[src/rtl/pipe_ctrl_pkg.sv]
// Shared types and constants for the pipeline controller and its memory FSM.
package pipe_ctrl_pkg;

  typedef logic [5:0] stall_t;

  // Stall bus bit order: [0]pc [1]if [2]id [3]ex [4]mem [5]wb; 1 = hold stage.
  localparam stall_t STALL_NONE = 6'b000000;
  localparam stall_t STALL_ID   = 6'b000111;
  localparam stall_t STALL_EX   = 6'b001111;
  localparam stall_t STALL_MEM  = 6'b011111;

  typedef enum logic [1:0] {
    MCTL_IDLE  = 2'd0,
    MCTL_WAIT  = 2'd1,
    MCTL_DONE  = 2'd2,
    MCTL_DRAIN = 2'd3
  } mctl_state_t;

  // Fixed-priority stall arbitration: flush > MEM > EX > ID.
  function automatic stall_t stall_select(input logic flush, input logic req_mem,
                                          input logic req_ex, input logic req_id);
    if (flush)        return STALL_NONE;
    else if (req_mem) return STALL_MEM;
    else if (req_ex)  return STALL_EX;
    else if (req_id)  return STALL_ID;
    else              return STALL_NONE;
  endfunction

endpackage

[src/rtl/pipe_mem_fsm.sv]
// MEM-stage data-memory handshake: zero-wait or waited access, timeout,
// and draining of the ack that belongs to an abandoned access.
module pipe_mem_fsm
  import pipe_ctrl_pkg::*;
#(
  parameter int MEM_TIMEOUT = 16
) (
  input  logic clk,
  input  logic clr,
  input  logic mem_req,
  input  logic mem_ack,
  input  logic excp_valid,
  output logic stallreq_mem,
  output logic dmem_en,
  output logic timeout
);

  localparam int CW = (MEM_TIMEOUT > 2) ? $clog2(MEM_TIMEOUT) : 1;
  localparam logic [CW-1:0] LAST_WAIT = CW'(MEM_TIMEOUT - 1);

  mctl_state_t   state_reg, state_next;
  logic [CW-1:0] wait_cnt_reg, wait_cnt_next;

  // State and wait counter registers.
  always_ff @(posedge clk or posedge clr) begin
    if (clr) begin
      state_reg    <= MCTL_IDLE;
      wait_cnt_reg <= '0;
    end else begin
      state_reg    <= state_next;
      wait_cnt_reg <= wait_cnt_next;
    end
  end

  // Next-state and handshake outputs.
  always_comb begin
    state_next    = state_reg;
    wait_cnt_next = wait_cnt_reg;
    stallreq_mem  = 1'b0;
    dmem_en       = 1'b0;
    timeout       = 1'b0;
    case (state_reg)
      MCTL_IDLE: begin
        // A flushed load/store must never reach the memory.
        dmem_en      = mem_req & ~excp_valid;
        stallreq_mem = mem_req & ~mem_ack;
        if (!excp_valid && mem_req) begin
          if (mem_ack) begin
            state_next = MCTL_DONE;
          end else begin
            state_next    = MCTL_WAIT;
            wait_cnt_next = '0;
          end
        end
      end
      MCTL_WAIT: begin
        dmem_en       = 1'b1;
        stallreq_mem  = ~mem_ack;
        wait_cnt_next = wait_cnt_reg + 1'b1;
        timeout       = (wait_cnt_reg == LAST_WAIT) & ~mem_ack;
        if (mem_ack) begin
          // An ack arriving with an exception is consumed here, so nothing is left to drain.
          state_next = excp_valid ? MCTL_IDLE : MCTL_DONE;
        end else if (excp_valid || timeout) begin
          state_next    = MCTL_DRAIN;
          wait_cnt_next = '0;
        end
      end
      MCTL_DONE: begin
        // One dead cycle so a still-high mem_req of the retiring op is not restarted.
        state_next = MCTL_IDLE;
      end
      MCTL_DRAIN: begin
        // Hold any new access until the stale ack has been swallowed.
        stallreq_mem = mem_req;
        if (mem_ack) state_next = MCTL_IDLE;
      end
      default: state_next = MCTL_IDLE;
    endcase
  end

endmodule

[src/rtl/pipe_ctrl.sv]
// Pipeline controller top: stall arbitration, flush/redirect and stall-cycle counter.
module pipe_ctrl
  import pipe_ctrl_pkg::*;
#(
  parameter int          MEM_TIMEOUT = 16,
  parameter logic [31:0] BUS_ERR_VEC = 32'h00000040
) (
  input  logic        clk,
  input  logic        clr,
  input  logic        stallreq_id,
  input  logic        stallreq_ex,
  input  logic        mem_req,
  input  logic        mem_ack,
  input  logic        excp_valid,
  input  logic [31:0] excp_vector,
  output logic [5:0]  stall,
  output logic        flush,
  output logic [31:0] new_pc,
  output logic        dmem_en,
  output logic        bus_err,
  output logic [31:0] stall_cycles
);

  logic        stallreq_mem;
  logic        timeout;
  logic [31:0] stall_cycles_reg;

  pipe_mem_fsm #(
    .MEM_TIMEOUT (MEM_TIMEOUT)
  ) u_mem_fsm (
    .clk          (clk),
    .clr          (clr),
    .mem_req      (mem_req),
    .mem_ack      (mem_ack),
    .excp_valid   (excp_valid),
    .stallreq_mem (stallreq_mem),
    .dmem_en      (dmem_en),
    .timeout      (timeout)
  );

  // Flush, redirect target and stall selection; an exception vector beats the bus-error vector.
  always_comb begin
    flush   = excp_valid | timeout;
    bus_err = timeout;
    new_pc  = 32'h0;
    if (excp_valid)   new_pc = excp_vector;
    else if (timeout) new_pc = BUS_ERR_VEC;
    stall = stall_select(flush, stallreq_mem, stallreq_ex, stallreq_id);
  end

  // Saturating count of cycles in which any stage is held.
  always_ff @(posedge clk or posedge clr) begin
    if (clr) begin
      stall_cycles_reg <= '0;
    end else if (stall != STALL_NONE && stall_cycles_reg != 32'hFFFFFFFF) begin
      stall_cycles_reg <= stall_cycles_reg + 32'd1;
    end
  end

  assign stall_cycles = stall_cycles_reg;

endmodule

[config.mk]
export PLATFORM = asap7
export DESIGN_NAME = pipe_ctrl
export DESIGN_NICKNAME = d
export VERILOG_FILES = /design/src/rtl/pipe_ctrl_pkg.sv /design/src/rtl/pipe_mem_fsm.sv /design/src/rtl/pipe_ctrl.sv
export SDC_FILE = /design/constraint.sdc
export NUM_CORES = 1
export LEC_CHECK = 0
export BUFFER_PORTS_ARGS = -buffer_cell BUFx2_ASAP7_75t_R
export CORE_MARGIN = 2.5
export CORE_UTILIZATION = 35
export CORNER = WC
export DETAILED_ROUTE_END_ITERATION = 10
export HOLD_SLACK_MARGIN = 15.0
export PLACE_DENSITY_LB_ADDON = 0.2
export SETUP_SLACK_MARGIN = 20.0
export SLEW_MARGIN = 20
export SYNTH_ARGS = -nofsm -noshare
export SYNTH_HDL_FRONTEND = slang
export SYNTH_SLANG_ARGS = --single-unit
[constraint.sdc]
# times in ps, capacitances in fF
create_clock -name clk -period 720 [get_ports clk]
set_input_delay 144 -clock clk [delete_from_list [all_inputs] [get_ports clk]]
set_output_delay 144 -clock clk [all_outputs]
set_load 1 [all_outputs]
Yosys cells after proc, flatten, opt, wreduce, memory -nomap -nowiden
Cells that the tools add are included.
{"block": "totals", "regBits": 38, "out_inout_bits": 73, "elab_cells": 50, "input_bits": 39}
{"block": "classes", "n_bitwise": 6, "muxes": 21, "n_reduce_logical": 9, "eq_ne": 9, "addsub": 2}
{"op": "$add 32x1->32 const B", "n": 1}
{"op": "$mux 32", "n": 1}
{"op": "$ne 32x32->1 const B", "n": 1}
{"op": "$mux 4", "n": 5}
{"op": "$mux 2", "n": 6}
{"op": "$mux 5", "n": 2}
{"op": "$pmux 2 s4", "n": 1}
{"op": "$pmux 4 s2", "n": 1}
{"op": "$mux 7", "n": 1}
{"op": "$reduce_and 3->1", "n": 2}
{"op": "$reduce_bool 6->1", "n": 1}
{"op": "$add 4x1->4 const B", "n": 1}
{"op": "$eq 2x2->1 const B", "n": 2}
{"op": "$eq 4x4->1 const B", "n": 1}
{"op": "$ne 2x2->1 const B", "n": 2}
{"op": "$and 1x1->1", "n": 3}
{"op": "$mux 3", "n": 1}
{"op": "$ne 3x2->1 const B", "n": 1}
{"op": "$pmux 1 s3", "n": 1}
{"op": "$eq 2x1->1 const B", "n": 1}
{"op": "$logic_and 1x1->1", "n": 2}
{"op": "$logic_not 2->1", "n": 1}
{"op": "$ne 2x1->1 const B", "n": 1}
{"op": "$not 1->1", "n": 2}
{"op": "6 further kinds", "n": 6}

Logic depth before layout (Yosys ltp)
Gate-level depths: netlist (run 1).
{"block": "logic_depth", "ltp_word": 7, "ltp_mapped": 7, "mapped_depth_nobuf": 5}

Hierarchy
From an unflattened synthesis (run 1), not the netlist that was laid out.
{"block": "hier_totals", "cells_unflattened": 266, "area_unflattened_um2": 36.071}
{"mod": "pipe_ctrl", "area_per_inst_um2": 29.787, "seq_area_each_um2": 12.131, "n_inst": 1, "cells_per_inst": 216}
{"mod": "pipe_mem_fsm", "area_per_inst_um2": 6.284, "seq_area_each_um2": 2.274, "n_inst": 1, "cells_per_inst": 50}

Worst setup path after synthesis (run 1)
OpenSTA, ideal clock, no wires.
{"block": "synth_path", "path_kind": "input -> output", "from": "input port mem_ack", "to": "output port stall[1]", "t_arrival_ps": 422.8, "t_required_ps": 576.0, "path_buffers": 2, "path_slack_ps": 153.2, "path_stages": 5, "path_cell_list": "OR5x1 OA31x2 OA31x2 BUFx2 BUFx2"}
{"block": "synth_between", "elab_chain_len": 5, "elab_cells_between_ends": 8, "cone_classes": "mux (4); bitwise (4)"}
{"element": "start, declared", "line": "pipe_ctrl.sv:13", "source": "input logic mem_ack,"}
{"element": "$not 1->1 (*)", "line": "pipe_mem_fsm.sv:46, pipe_mem_fsm.sv:58, pipe_mem_fsm.sv:60"}
{"element": "$and 1x1->1, on equally long branches", "line": "pipe_mem_fsm.sv:46, pipe_mem_fsm.sv:60"}
{"element": "$pmux 1 s3 or $mux 1 (tied branches)", "line": "pipe_mem_fsm.sv:42", "source": "case (state_reg)"}
{"element": "$mux 5 or $or 1x1->1 (tied branches)", "line": "pipe_ctrl_pkg.sv:23, pipe_ctrl.sv:43"}
{"element": "$mux 5 (*)", "line": "pipe_ctrl_pkg.sv:22", "source": "if (flush) return STALL_NONE;"}
{"element": "end, declared", "line": "pipe_ctrl.sv:16", "source": "output logic [5:0] stall,"}
Mark *: on every way between the ends. The rest lies on a longest branch, timed or not.

Worst setup path after layout (run 1)
{"block": "layout_path", "from": "register u_mem_fsm.wait_cnt_reg[0]", "to": "output port stall[1]"}
{"block": "layout_between", "elab_chain_len": 5}
{"element": "start, declared", "line": "pipe_mem_fsm.sv:22", "source": "logic [CW-1:0] wait_cnt_reg, wait_cnt_next;"}
{"element": "start signal, assigned", "line": "pipe_mem_fsm.sv:31", "source": "wait_cnt_reg <= wait_cnt_next;"}
{"element": "$eq 4x4->1", "line": "pipe_mem_fsm.sv:60", "source": "timeout = (wait_cnt_reg == LAST_WAIT) & ~mem_ack;"}
{"element": "$and 1x1->1", "line": "pipe_mem_fsm.sv:60"}
{"element": "$mux 1", "line": "pipe_mem_fsm.sv:42"}
{"element": "$or 1x1->1", "line": "pipe_ctrl.sv:43", "source": "flush = excp_valid | timeout;"}
{"element": "$mux 5", "line": "pipe_ctrl_pkg.sv:22"}
No other way between the ends.

==> results by group, run 1 <==
Clock tree
  • Clk sinks: 38
  • Root buf cell: BUFx2
  • CTS tree: built
  • CTS Buffer Depth: 2
  • Hold Buf Count CTS: 0
  • Post-CTS resize count: 0
  • TritonCTS buffer count: 5
  • Worst-Skew Late Latency: ~77 ps
  • Post-CTS Setup Bufs: 0
  • H-tree levels: 2
  • Clock transition at path regs: 52 ps

STA
  • Setup TNS Final: 0 ps
  • Period minus WS final: slightly below 600 ps
  • Final hold vios: 0
  • Slew @ Worst Pin: around 180 ps
  • Worst Skew: ~8.2 ps
  • Final cycle utilization of the critical path: ~83%
  • Slew margin rel.: between 40 and 50%
  • Final Max Slew Viols: 0
  • Final setup vio count: 0
  • Max Fclk: ~1700 MHz
  • RSZ-0062 raised after global routing: false

Routing
  • Vias: around 2800
  • M4 routed WL: around 87 um
  • Post-route ant nets: 0
  • Routed M2 length: between 200 and 300 um
  • Drt total wl: just over 900 um
  • Drt first-iter violations: 118
  • Wire length on M3: approximately 430 um
  • DRT Pass-1 Iters: 2
  • DRC viols: 0
  • Drt via density: 5.79
  • Routed len/inst: 1.95 um

Worst setup path
  • WP data arrival: around 450 ps
  • Crit path required time: 576 ps
  • Worst r2r path cells: 6
  • WS Path Type: flop to output port
  • Worst setup SP type: flop
  • CP endpoint kind: output port
  • Critical path fanouts, max: 6

Logic synthesis
  • Synth top area cells: DFFASRHQNx1 (40%), XNOR2x1 (14%), AND2x2 (8.3%)
  • Compound-cell area share of the yosys netlist: 5.18%
  • Register area share after synthesis: approximately 40%
  • Area share of the largest cell type after synthesis: approximately two fifths
  • Largest area contributor in the netlist: DFFASRHQNx1
  • Adder-Cell Fraction of Synth Area: 0%
  • XOR/XNOR Fraction of Synth Area: between 10% and 20%
  • Synth Instances: 261
  • Largest family of logic cells by synthesized area: simple AND/OR/NAND/NOR gates
  • Syn avg cell area: roughly 0.14 um2
  • Synthesized cell area: between 30 and 40 um2
  • #FFs+latches synth: 38
  • Yosys warns: 1
  • Simple-Gate Fraction of Synth Area: between 20% and 30%
  • Yosys cell types: 26

Floorplan
  • Die ar.: about 230 um2
  • Initial Utilization: 36.6%
  • # IOs: ~110
  • Core Region: about 98 um2
  • Cell Rows: 36
  • Vert. Die Dim: approximately 15 um
  • Die W: between 15 and 20 um

Global route
  • Largest net degree at the start of global routing: 37
  • First-pass GRT wire length: between 1 and 1.5 mm
  • Tot GR Track Use: just under 5%
  • Total grt overflow: 0
  • Vias in the first global route: 2690

Power
  • P per Cell Area: approximately 4000 nW/um2
  • Lkg Pwr: 456 nW
  • Worst IR Drop VDD: about 1.2 mV

Cells and area
  • Diodes inserted: 0
  • Nets: 444
  • Largest register FFs: 32
  • Post-layout util: between 40% and 50%
  • Layout fillers: between 500 and 600
  • Layout cell share with drive strength beyond 1: between 40% and 50%
  • Final instance area: between 40 and 50 um2
  • Most frequent cells in the layout: BUFx2 (120), INVx1 (49), DFFASRHQNx1 (38), TIEHIx1 (38), AND2x2 (34)
  • Area Growth Syn to Fin: 32.4%
  • Most common cell after layout, fill and taps aside: BUFx2

Place
  • Port bufs: 110
  • RePlAce Congestion: between 0.5 and 0.6
  • DP HPWL: around 790 um
  • Placed cell area: roughly 47 um2

Worst hold path
  • HP Class: input port to asynchronous set/reset pin

Outcome
  • Outcome: complete, no violations

Run
  • Max-cap violation count: 0
==> worst paths after layout <==
path                                                  startpoint                      endpoint  slack (ps)
min                                                          clr   stall_cycles[0]$_DFFE_PP0P_          76
min reg2reg                         stall_cycles[22]$_DFFE_PP0P_  stall_cycles[22]$_DFFE_PP0P_          90
max reg2reg                          stall_cycles[1]$_DFFE_PP0P_  stall_cycles[26]$_DFFE_PP0P_         135
min in group clk                    stall_cycles[22]$_DFFE_PP0P_  stall_cycles[22]$_DFFE_PP0P_          90
max                        u_mem_fsm.wait_cnt_reg[0]$_DFFE_PP0P_                      stall[1]         126
max in group asynchronous                                    clr  stall_cycles[29]$_DFFE_PP0P_         488
==> power by group <==
| part | internal, W | switching (W) |
|---|---|---|
| sequential | 0.0000685 | 0.0000215 |
| combinational | 0.0000422 | 0.0000359 |
| clock | 0.00000767 | 0.0000147 |
==> area by class of cell <==
| cell class | instances | area [um2] | share of cell area [%] |
|---|---|---|---|
| repair buffers | 115 | 8.47 | 17.9 |
| clock buffers | 7 | 0.510 | 1.08 |
| tie cells | 39 | 1.71 | 3.61 |
| multi-input cells | 156 | 17.9 | 37.9 |
| well taps | 72 | 2.10 | 4.44 |
| inverters | 50 | 2.20 | 4.65 |
| flip-flops and latches | 38 | 14.4 | 30.5 |
==> synth_stat cells, drive strengths merged <==
| master | instances |
|---|---|
| OR4 | 8 |
| XOR2 | 1 |
| OR2 | 4 |
| TIEHI | 1 |
| XNOR2 | 30 |
| OA21 | 2 |
| AOI21 | 3 |
| OA31 | 3 |
| AND4 | 18 |
| OR5 | 6 |
| BUF | 15 |
| NOR3 | 3 |
| OR3 | 2 |
| OA211 | 1 |
| DFFASRHQN | 38 |
| AO21 | 4 |
| NOR2 | 15 |
| INV | 50 |
| AND3 | 13 |
| TIELO | 1 |
| AND2 | 34 |
| AND5 | 6 |
| NAND2 | 2 |
| AOI211 | 1 |
==> critical path, stage by stage, from the launching register on <==
cell         delay (ps)
DFFASRHQNx1         126
OR5x1                99
OA31x2               48
OA31x2               58
BUFx2                40
==> per-stage QoR <==
stage | total power (W) | hold WS [ps] | setup slack [ps] | std cells
after floorplan | 0.000142 | 85.3 | 153 | 298
after global placement | 0.000171 | 87.5 | 142 | 470
after detailed placement | 0.000172 | 90.5 | 137 | 470
after CTS | 0.000193 | 75.2 | 123 | 477
after global routing | 0.000201 | 73.1 | 110 | 477
final | 0.000191 | 76.3 | 126 | 477
==> logic make-up after synthesis <==
group,after synthesis
AO/OA/AOI/OAI,14
flip-flops,38
XOR/XNOR,31
buffers and inverters,65
AND/OR/NAND/NOR,111
other,2
==> layer usage <==
| layer | track usage (%) | vias up | part of all wire, % |
|---|---|---|---|
| M7 | 0 | - | 0 |
| M6 | 0 | 0 | 0 |
| M5 | 3.55 | 0 | 15 |
| M4 | 2.44 | 103 | 9.3 |
| M3 | 9.57 | 180 | 47 |
| M2 | 8.57 | 1435 | 29 |
| M1 | - | 1044 | - |
(Power assumes the default switching activity.)
==> inputs of run 2 (changes only) <==
--- a/config.mk
+++ b/config.mk
@@ -5,6 +5,7 @@
 export SDC_FILE = /design/constraint.sdc
 export NUM_CORES = 1
 export LEC_CHECK = 0
+export ABC_AREA = 1
 export BUFFER_PORTS_ARGS = -buffer_cell BUFx2_ASAP7_75t_R
 export CORE_MARGIN = 2.5
 export CORE_UTILIZATION = 35
==> constraint.sdc (replaced) <==
# times in ps, capacitances in fF
create_clock -name clk -period 500 [get_ports clk]
set_input_delay 100 -clock clk [delete_from_list [all_inputs] [get_ports clk]]
set_output_delay 100 -clock clk [all_outputs]
set_load 1 [all_outputs]
==> run 2 against run 1 <==
Net effect:
- the flow now finishes with violations (setup timing)
- sequential share of layout area shrank 6.7 points
- critical path depth grew 2
- via count grew 30%
- global-route usage grew 0.35 points
- largest power group is now combinational logic
- final area grew 28%
- sequential power shrank 30%
- worst setup slack lost 130 ps
- power grew 9.0%
- cell count grew 32%
==> results by group, run 2 <==
Outcome
  • Outcome: finished with violations
  • Failing checks: setup timing

Place
  • DP HPWL: 994 um (+26%)
  • RePlAce Congestion: 0.546 (-0.47%)
  • Placed cell area: 57.8 um2 (+23%)
  • Port bufs: 110 (unchanged)
  • Placed Cells: 604 (+29%)

Routing
  • Drt via density: 5.71 (-1.3%)
  • Vias: 3599 (+30%)
  • DRT Pass-1 Iters: 3 (+1)
  • DRC viols: 0 (unchanged)
  • Drt first-iter violations: 41 (-65%)
  • Post-route ant nets: 0 (unchanged)
  • Routed len/inst: 1.89 um (-3.2%)
  • Drt total wl: 1.19 mm (+28%)

STA
  • Slew @ Worst Pin: 177 ps (+0.835 ps)
  • Worst Skew: 5.94 ps (-2.25 ps)
  • Final hold vios: 0 (unchanged)
  • Final worst slack: -4.19 ps (-130 ps)
  • Slew margin rel.: 44.6% (-0.26 points)
  • Period minus WS final: 504 ps
  • Final cycle utilization of the critical path: 101%
  • RSZ-0062 raised after global routing: true
  • Final Max Slew Viols: 0 (unchanged)
  • Max Fclk: slightly below 2000 MHz
  • Final setup vio count: 4 (+4)

Worst setup path
  • Crit path required time: 400 ps (-176 ps)
  • Critical path fanouts, max: 4 (-2)
  • Worst setup SP type: flop
  • WS Path Type: flop to output port
  • Slowest stage cell, crit path: DFFASRHQNx1
  • Worst Setup SP: u_mem_fsm.state_reg[1]$_DFFE_PP0P_
  • FF-to-FF Start: u_mem_fsm.state_reg[0]$_DFFE_PP0P_
  • Worst stage delay on the critical path: 124 ps (-3 ps)
  • Crit-path leading delay family: flip-flops
  • WP data arrival: 404 ps (-46 ps)
  • Worst-path cell chain: BUFx3 > AO21x1 > AOI21x1 > NOR2x2 > BUFx6f > BUFx4f
  • CP Buf/Inv Count: 3 (+2)
  • CP endpoint kind: output port

Floorplan
  • Vert. Die Dim: 16.4 um (+8.6%)
  • Die ar.: 269 um2 (+18%)
  • Cell Rows: 41 (+14%)
  • Core Region: 126 um2 (+29%)
  • Initial Utilization: 36.2% (-0.35 points)
  • # IOs: 112 (unchanged)
  • Die W: 16.4 um (+8.6%)

Logic synthesis
  • Most common cell in the netlist: NAND2x1
  • Synthesized cell area: 45.5 um2 (+27%)
  • Synth Instances: 371 (+42%)
  • Register area share after synthesis: 31.7% (-8.7 points)
  • Yosys cell types: 24 (-7.7%)
  • Async SR Flop Fraction: 100% (unchanged)
  • Syn avg cell area: 0.123 um2 (-10%)
  • Area share of the largest cell type after synthesis: 31.7% (-8.7 points)
  • Top post-synthesis cells by count: NAND2x1 (82), NOR2x1 (54), INVx1 (47)
  • Largest area contributor in the netlist: DFFASRHQNx1
  • Synth Flop Type: DFFASRHQNx1
  • #FFs+latches synth: 38 (unchanged)
  • Synth top area cells: DFFASRHQNx1 (32%), NAND2x1 (16%), OAI21x1 (11%)
  • Yosys warns: 1 (unchanged)

Global route
  • Total grt overflow: 0 (unchanged)
  • Largest net degree at the start of global routing: 36 (-2.7%)
  • Tot GR Track Use: 5.25% (+0.35 points)
  • Vias in the first global route: 3457 (+29%)
  • First-pass GRT wire length: 1.76 mm (+24%)

Clock tree
  • CTS tree: built
  • CTS Buffer Depth: 2 (unchanged)
  • TritonCTS buffer count: 5 (unchanged)
  • Clock transition at path regs: 35 ps (-17 ps)
  • Clk sinks: 38 (unchanged)
  • Worst-Skew Late Latency: 83 ps (+5 ps)
  • Hold Buf Count CTS: 0 (unchanged)
  • Root buf cell: BUFx4
  • H-tree levels: 2 (unchanged)

Cells and area
  • Finished Layout Cells: 630 (+32%)
  • Largest register FFs: 32 (unchanged)
  • Layout cell share with drive strength beyond 1: 40.3% (-1.4 points)
  • Most frequent cells in the layout: BUFx2 (130), NAND2x1 (81), NOR2x1 (53), INVx1 (46), OAI21x1 (43)
  • Final instance area: 60.7 um2 (+28%)
  • Most common cell after layout, fill and taps aside: BUFx2
  • Area Growth Syn to Fin: 33.4%
  • Layout fillers: 710 (+22%)
  • Nets: 586 (+32%)
  • Diodes inserted: 0 (unchanged)

Power
  • Lkg Pwr: 700 nW (+53%)
  • Worst IR Drop VDD: 1.26 mV (+5.3%)
  • P per Cell Area: 3430 nW/um2 (-15%)

Run
  • Max-cap violation count: 0 (unchanged)

Worst hold path
  • HP Class: input port to asynchronous set/reset pin
==> run 2: final cells by class <==
cell class	count	area [um2]	share of cell area, %
clock buffer	8	0.962	1.59
inverter	48	2.14	3.53
multi-input combinational	270	27.8	45.9
sequential	38	14.4	23.7
tap	82	2.39	3.94
tie	39	1.71	2.81
timing repair buffer	145	11.2	18.5
==> run 2: per-layer routing <==
| metal | vias to the layer above | routed length, um | track usage, % |
|---|---|---|---|
| M1 | 1440 | - | - |
| M2 | 1870 | 374 | 8.89 |
| M3 | 186 | 591 | 10.8 |
| M4 | 103 | 99 | 2.51 |
| M5 | 0 | 127 | 3.54 |
| M6 | 0 | 0 | 0 |
| M7 | - | 0 | 0 |
==> run 2: path summary, 6_finish.rpt <==
path                                                         end  slack [ps]  cells after the start
min reg2reg                u_mem_fsm.wait_cnt_reg[3]$_DFFE_PP0P_          96                      1
max in group asynchronous           stall_cycles[18]$_DFFE_PP0P_         320                      3
min in group clk              u_mem_fsm.state_reg[0]$_DFFE_PP0P_          63                      3
min                        u_mem_fsm.wait_cnt_reg[2]$_DFFE_PP0P_          53                      2
max                                                     stall[2]          -4                      6
max reg2reg                          stall_cycles[0]$_DFFE_PP0P_          26                      8
==> run 2: stage by stage <==
stage	total power [W]	hold slack (ps)	util, %	TNS (ps)	worst slack [ps]
final	0.000208	53.3	48.3	-14.7	-4.19
after global routing	0.000217	52.2	48.3	-111	-23.6
after CTS	0.000204	54.3	47.6	-17.5	-7.14
after detailed placement	0.000147	95.4	46.0	0	14.9
after global placement	0.000146	95.2	46.0	0	19.4
after floorplan	0.000126	92.2	-	0	28.3
==> run 2: logic make-up after synthesis <==
family                    count (synthesis)  synth area share (%)
DFF                                      38                  31.7
xor gates and xnor gates                 24                  8.46
other                                     2                 0.192
buffers and inverters                    61                  7.24
AOI/OAI and AO/OA                        64                  16.1
and+or+nand+nor                         182                  36.4
==> run 2: power by group <==
group	internal [W]	switching [W]	leakage (nW)
Clock	0.0000274	0.0000236	16.7
Sequential	0.0000555	0.00000783	71.8
Combinational	0.0000477	0.0000454	611
Total	0.000131	0.0000768	700
==> run 2: worst register-to-register path: stages, from the launching register on <==
cell and delay [ps]:
DFFASRHQNx1 124, INVx1 47, AO21x1 44, AOI21x1 24, NOR2x2 21, BUFx2 31
OAI21x1 32, BUFx10 57, XOR2x2 67
==> run 2: timing repair <==
action,CTS,global route
gates cloned,0,1
setup buffers,10,7
endpoints found under the setup margin,7,34
resized for setup,15,12
pin swaps,4,3
==> inputs of run 3 (changes only) <==
--- a/config.mk
+++ b/config.mk
@@ -7,7 +7,7 @@
 export LEC_CHECK = 0
 export ABC_AREA = 1
 export BUFFER_PORTS_ARGS = -buffer_cell BUFx2_ASAP7_75t_R
-export CORE_MARGIN = 2.5
+export CORE_MARGIN = 1
 export CORE_UTILIZATION = 35
 export CORNER = WC
 export DETAILED_ROUTE_END_ITERATION = 10
==> run 3 against run 2 <==
Net effect:
- the flow still finishes with violations (setup timing)
- first-iteration DRC count grew 24%
- combinational power grew 3.0%
- critical path depth did not move
- final area is 3.3% higher
- power decreased by 2.6%
- routed wire length shrank 13%
- die area shrank 33%
- sequential power is 0.9% higher
- global-route usage up 1.7 points
- clock power decreased by 17%
- critical path type unchanged
==> results by group, run 3 (synthesized netlist as in run 2, its figures left out) <==
Worst setup path
  • Worst setup SP type: flop
  • CP Buf/Inv Count: 3 (unchanged)
  • Critical path fanouts, max: 4 (unchanged)
  • Crit path required time: 400 ps (about the same)
  • Slowest stage cell, crit path: DFFASRHQNx1
  • Worst r2r path cells: 10 (+2)
  • CP endpoint kind: output port
  • Most used cell, CP: BUFx3
  • Crit-path leading delay family: flip-flops
  • FF-to-FF Start: u_mem_fsm.state_reg[1]$_DFFE_PP0P_
  • Worst r2r dst: stall_cycles[14]$_DFFE_PP0P_
  • WS Path Type: flop to output port
  • Worst-path cell chain: BUFx3 > AO21x1 > AOI21x1 > NOR2x2 > BUFx6f > BUFx3
  • WP data arrival: 407 ps (+3 ps)
  • Worst stage delay on the critical path: 128 ps (+4 ps)
  • Setup slack, reg-to-reg: 17 ps (-9 ps)

Routing
  • M4 routed WL: 54 um (-45%)
  • Vias: 3637 (+1.1%)
  • Drt total wl: 1.04 mm (-13%)
  • Wire length on M3: 521 um (-12%)
  • Routed M2 length: 390 um (+4.3%)
  • Drt via density: 5.69 (-0.37%)
  • Post-route ant nets: 0 (unchanged)
  • DRC viols: 0 (unchanged)
  • Routed len/inst: 1.63 um (-14%)
  • Drt first-iter violations: 51 (+24%)
  • DRT Pass-1 Iters: 2 (-1)

Clock tree
  • Clk sinks: 38 (unchanged)
  • Root buf cell: BUFx4
  • Clock transition at path regs: 40 ps (+5 ps)
  • TritonCTS buffer count: 5 (unchanged)
  • Hold Buf Count CTS: 0 (unchanged)
  • Worst-Skew Late Latency: 83 ps (about the same)
  • H-tree levels: 2 (unchanged)
  • CTS tree: built
  • CTS Buffer Depth: 2 (unchanged)

Outcome
  • Failing checks: setup timing
  • Outcome: finished with violations

Floorplan
  • Die W: 13.4 um (-18%)
  • Cell Rows: 41 (unchanged)
  • Vert. Die Dim: 13.4 um (-18%)
  • Die ar.: 180 um2 (-33%)
  • Initial Utilization: 36.2% (unchanged)
  • Core Region: 126 um2 (unchanged)
  • # IOs: 112 (unchanged)

STA
  • Max Fclk: 1970 MHz (-0.56%)
  • Final cycle utilization of the critical path: 101% (+0.57 points)
  • Period minus WS final: 507 ps (+2.85 ps)
  • Final Max Slew Viols: 0 (unchanged)
  • Final hold vios: 0 (unchanged)
  • Slew @ Worst Pin: 135 ps (-42.1 ps)
  • Final worst slack: -7.04 ps (-2.85 ps)
  • Worst Skew: 6.50 ps (+0.557 ps)
  • Slew margin rel.: 57.8% (+13 points)
  • Final setup vio count: 4 (unchanged)
  • RSZ-0062 raised after global routing: true

Cells and area
  • Largest register FFs: 32 (unchanged)
  • Most common cell after layout, fill and taps aside: BUFx2
  • Post-layout util: 49.9% (+1.6 points)
  • Finished Layout Cells: 639 (+1.4%)
  • Layout cell share with drive strength beyond 1: 43.4% (+3.1 points)
  • Area Growth Syn to Fin: 37.8%
  • Diodes inserted: 0 (unchanged)
  • Most frequent cells in the layout: BUFx2 (127), NAND2x1 (69), NOR2x1 (53), INVx1 (46), OAI21x1 (43)
  • Nets: 595 (+1.5%)

Global route
  • Total grt overflow: 0 (unchanged)
  • First-pass GRT wire length: 1.63 mm (-7.5%)
  • Vias in the first global route: 3563 (+3.1%)
  • Largest net degree at the start of global routing: 33 (-8.3%)
  • Tot GR Track Use: 6.94% (+1.7 points)

Power
  • Sw Ratio: 39.7% (+2.8 points)
  • Internal power: 0.000122 W (-7.0%)
  • Clock power share: 20.9% (-3.6 points)
  • Psw: 0.0000805 W (+4.9%)
  • P per Cell Area: 3230 nW/um2 (-5.7%)
  • Comb pwr share: 47.6% (+2.6 points)
  • Sequential share of power: 31.6% (+1.1 points)
  • Lkg Pwr: 733 nW (+4.7%)
  • Worst IR Drop VDD: 1.30 mV (+2.8%)

Place
  • DP HPWL: 849 um (-15%)
  • RePlAce Congestion: 0.533 (-2.4%)
  • Placed Cells: 610 (+0.99%)
  • Port bufs: 110 (unchanged)

Worst hold path
  • HP Class: input port to asynchronous set/reset pin

Run
  • Max-cap violation count: 0 (unchanged)
[run 3: layout make-up]
type	count	area, um2
Fill cell	732	62.9
Timing Repair Buffer	154	12.8
Multi-Input combinational cell	270	28.5
Inverter	48	2.14
Tap cell	82	2.39
Tie cell	39	1.71
Sequential cell	38	14.4
Clock buffer	5	0.510
Clock inverter	3	0.248
[run 3: how the worst max path moves through the flow]
stage,startpoint,endpoint,slack [ps],depth (start not counted)
4_1_cts,u_mem_fsm.state_reg[1]$_DFFE_PP0P_,stall[1],-9,6
3_3_place_gp,mem_ack,stall[1],39,8
6_report,u_mem_fsm.state_reg[1]$_DFFE_PP0P_,stall[0],-7,6
3_5_place_dp,mem_ack,stall_cycles[6]$_DFFE_PP0P_,33,10
2_1_floorplan,stall_cycles[0]$_DFFE_PP0P_,stall_cycles[10]$_DFFE_PP0P_,28,8
5_1_grt,u_mem_fsm.state_reg[1]$_DFFE_PP0P_,stall[0],-21,6
[run 3: per-layer routing]
metal  share of wire [%]  track usage (%)  up-vias
M7                     0                0        -
M6                     0                0        0
M5                   7.1             3.28        0
M4                   5.2             1.85      101
M3                    50             14.0      168
M2                    38             14.8     1910
M1                     -                -     1458
[run 3: per-stage QoR]
stage	cell area (um2)	setup TNS (ps)	worst slack [ps]	power (W)	hold slack, ps
after global placement	58.1	0	38.8	0.000146	96.2
after floorplan	47.2	0	28.3	0.000126	92.2
after detailed placement	58.4	0	33.5	0.000148	97.4
after global routing	62.7	-106	-21.2	0.000211	28.4
after CTS	60.3	-38.9	-9.35	0.000196	29.6
final	62.7	-26.8	-7.04	0.000203	29.0
[run 3: what timing repair did]
action / in CTS / in global routing
pin swaps: 5 / 1
setup endpoints to repair: 7 / 27
setup buffers: 10 / 6
gates resized for setup: 15 / 32
gates cloned: 0 / 5
[run 3: power groups by stage]
stage	combinational [W]	sequential, W	clock [W]
after floorplan	0.0000596	0.0000659	0
after global placement	0.0000798	0.0000661	0
final	0.0000965	0.0000640	0.0000423
after global routing	0.000101	0.0000645	0.0000455
after CTS	0.0000879	0.0000639	0.0000438
after detailed placement	0.0000814	0.0000663	0
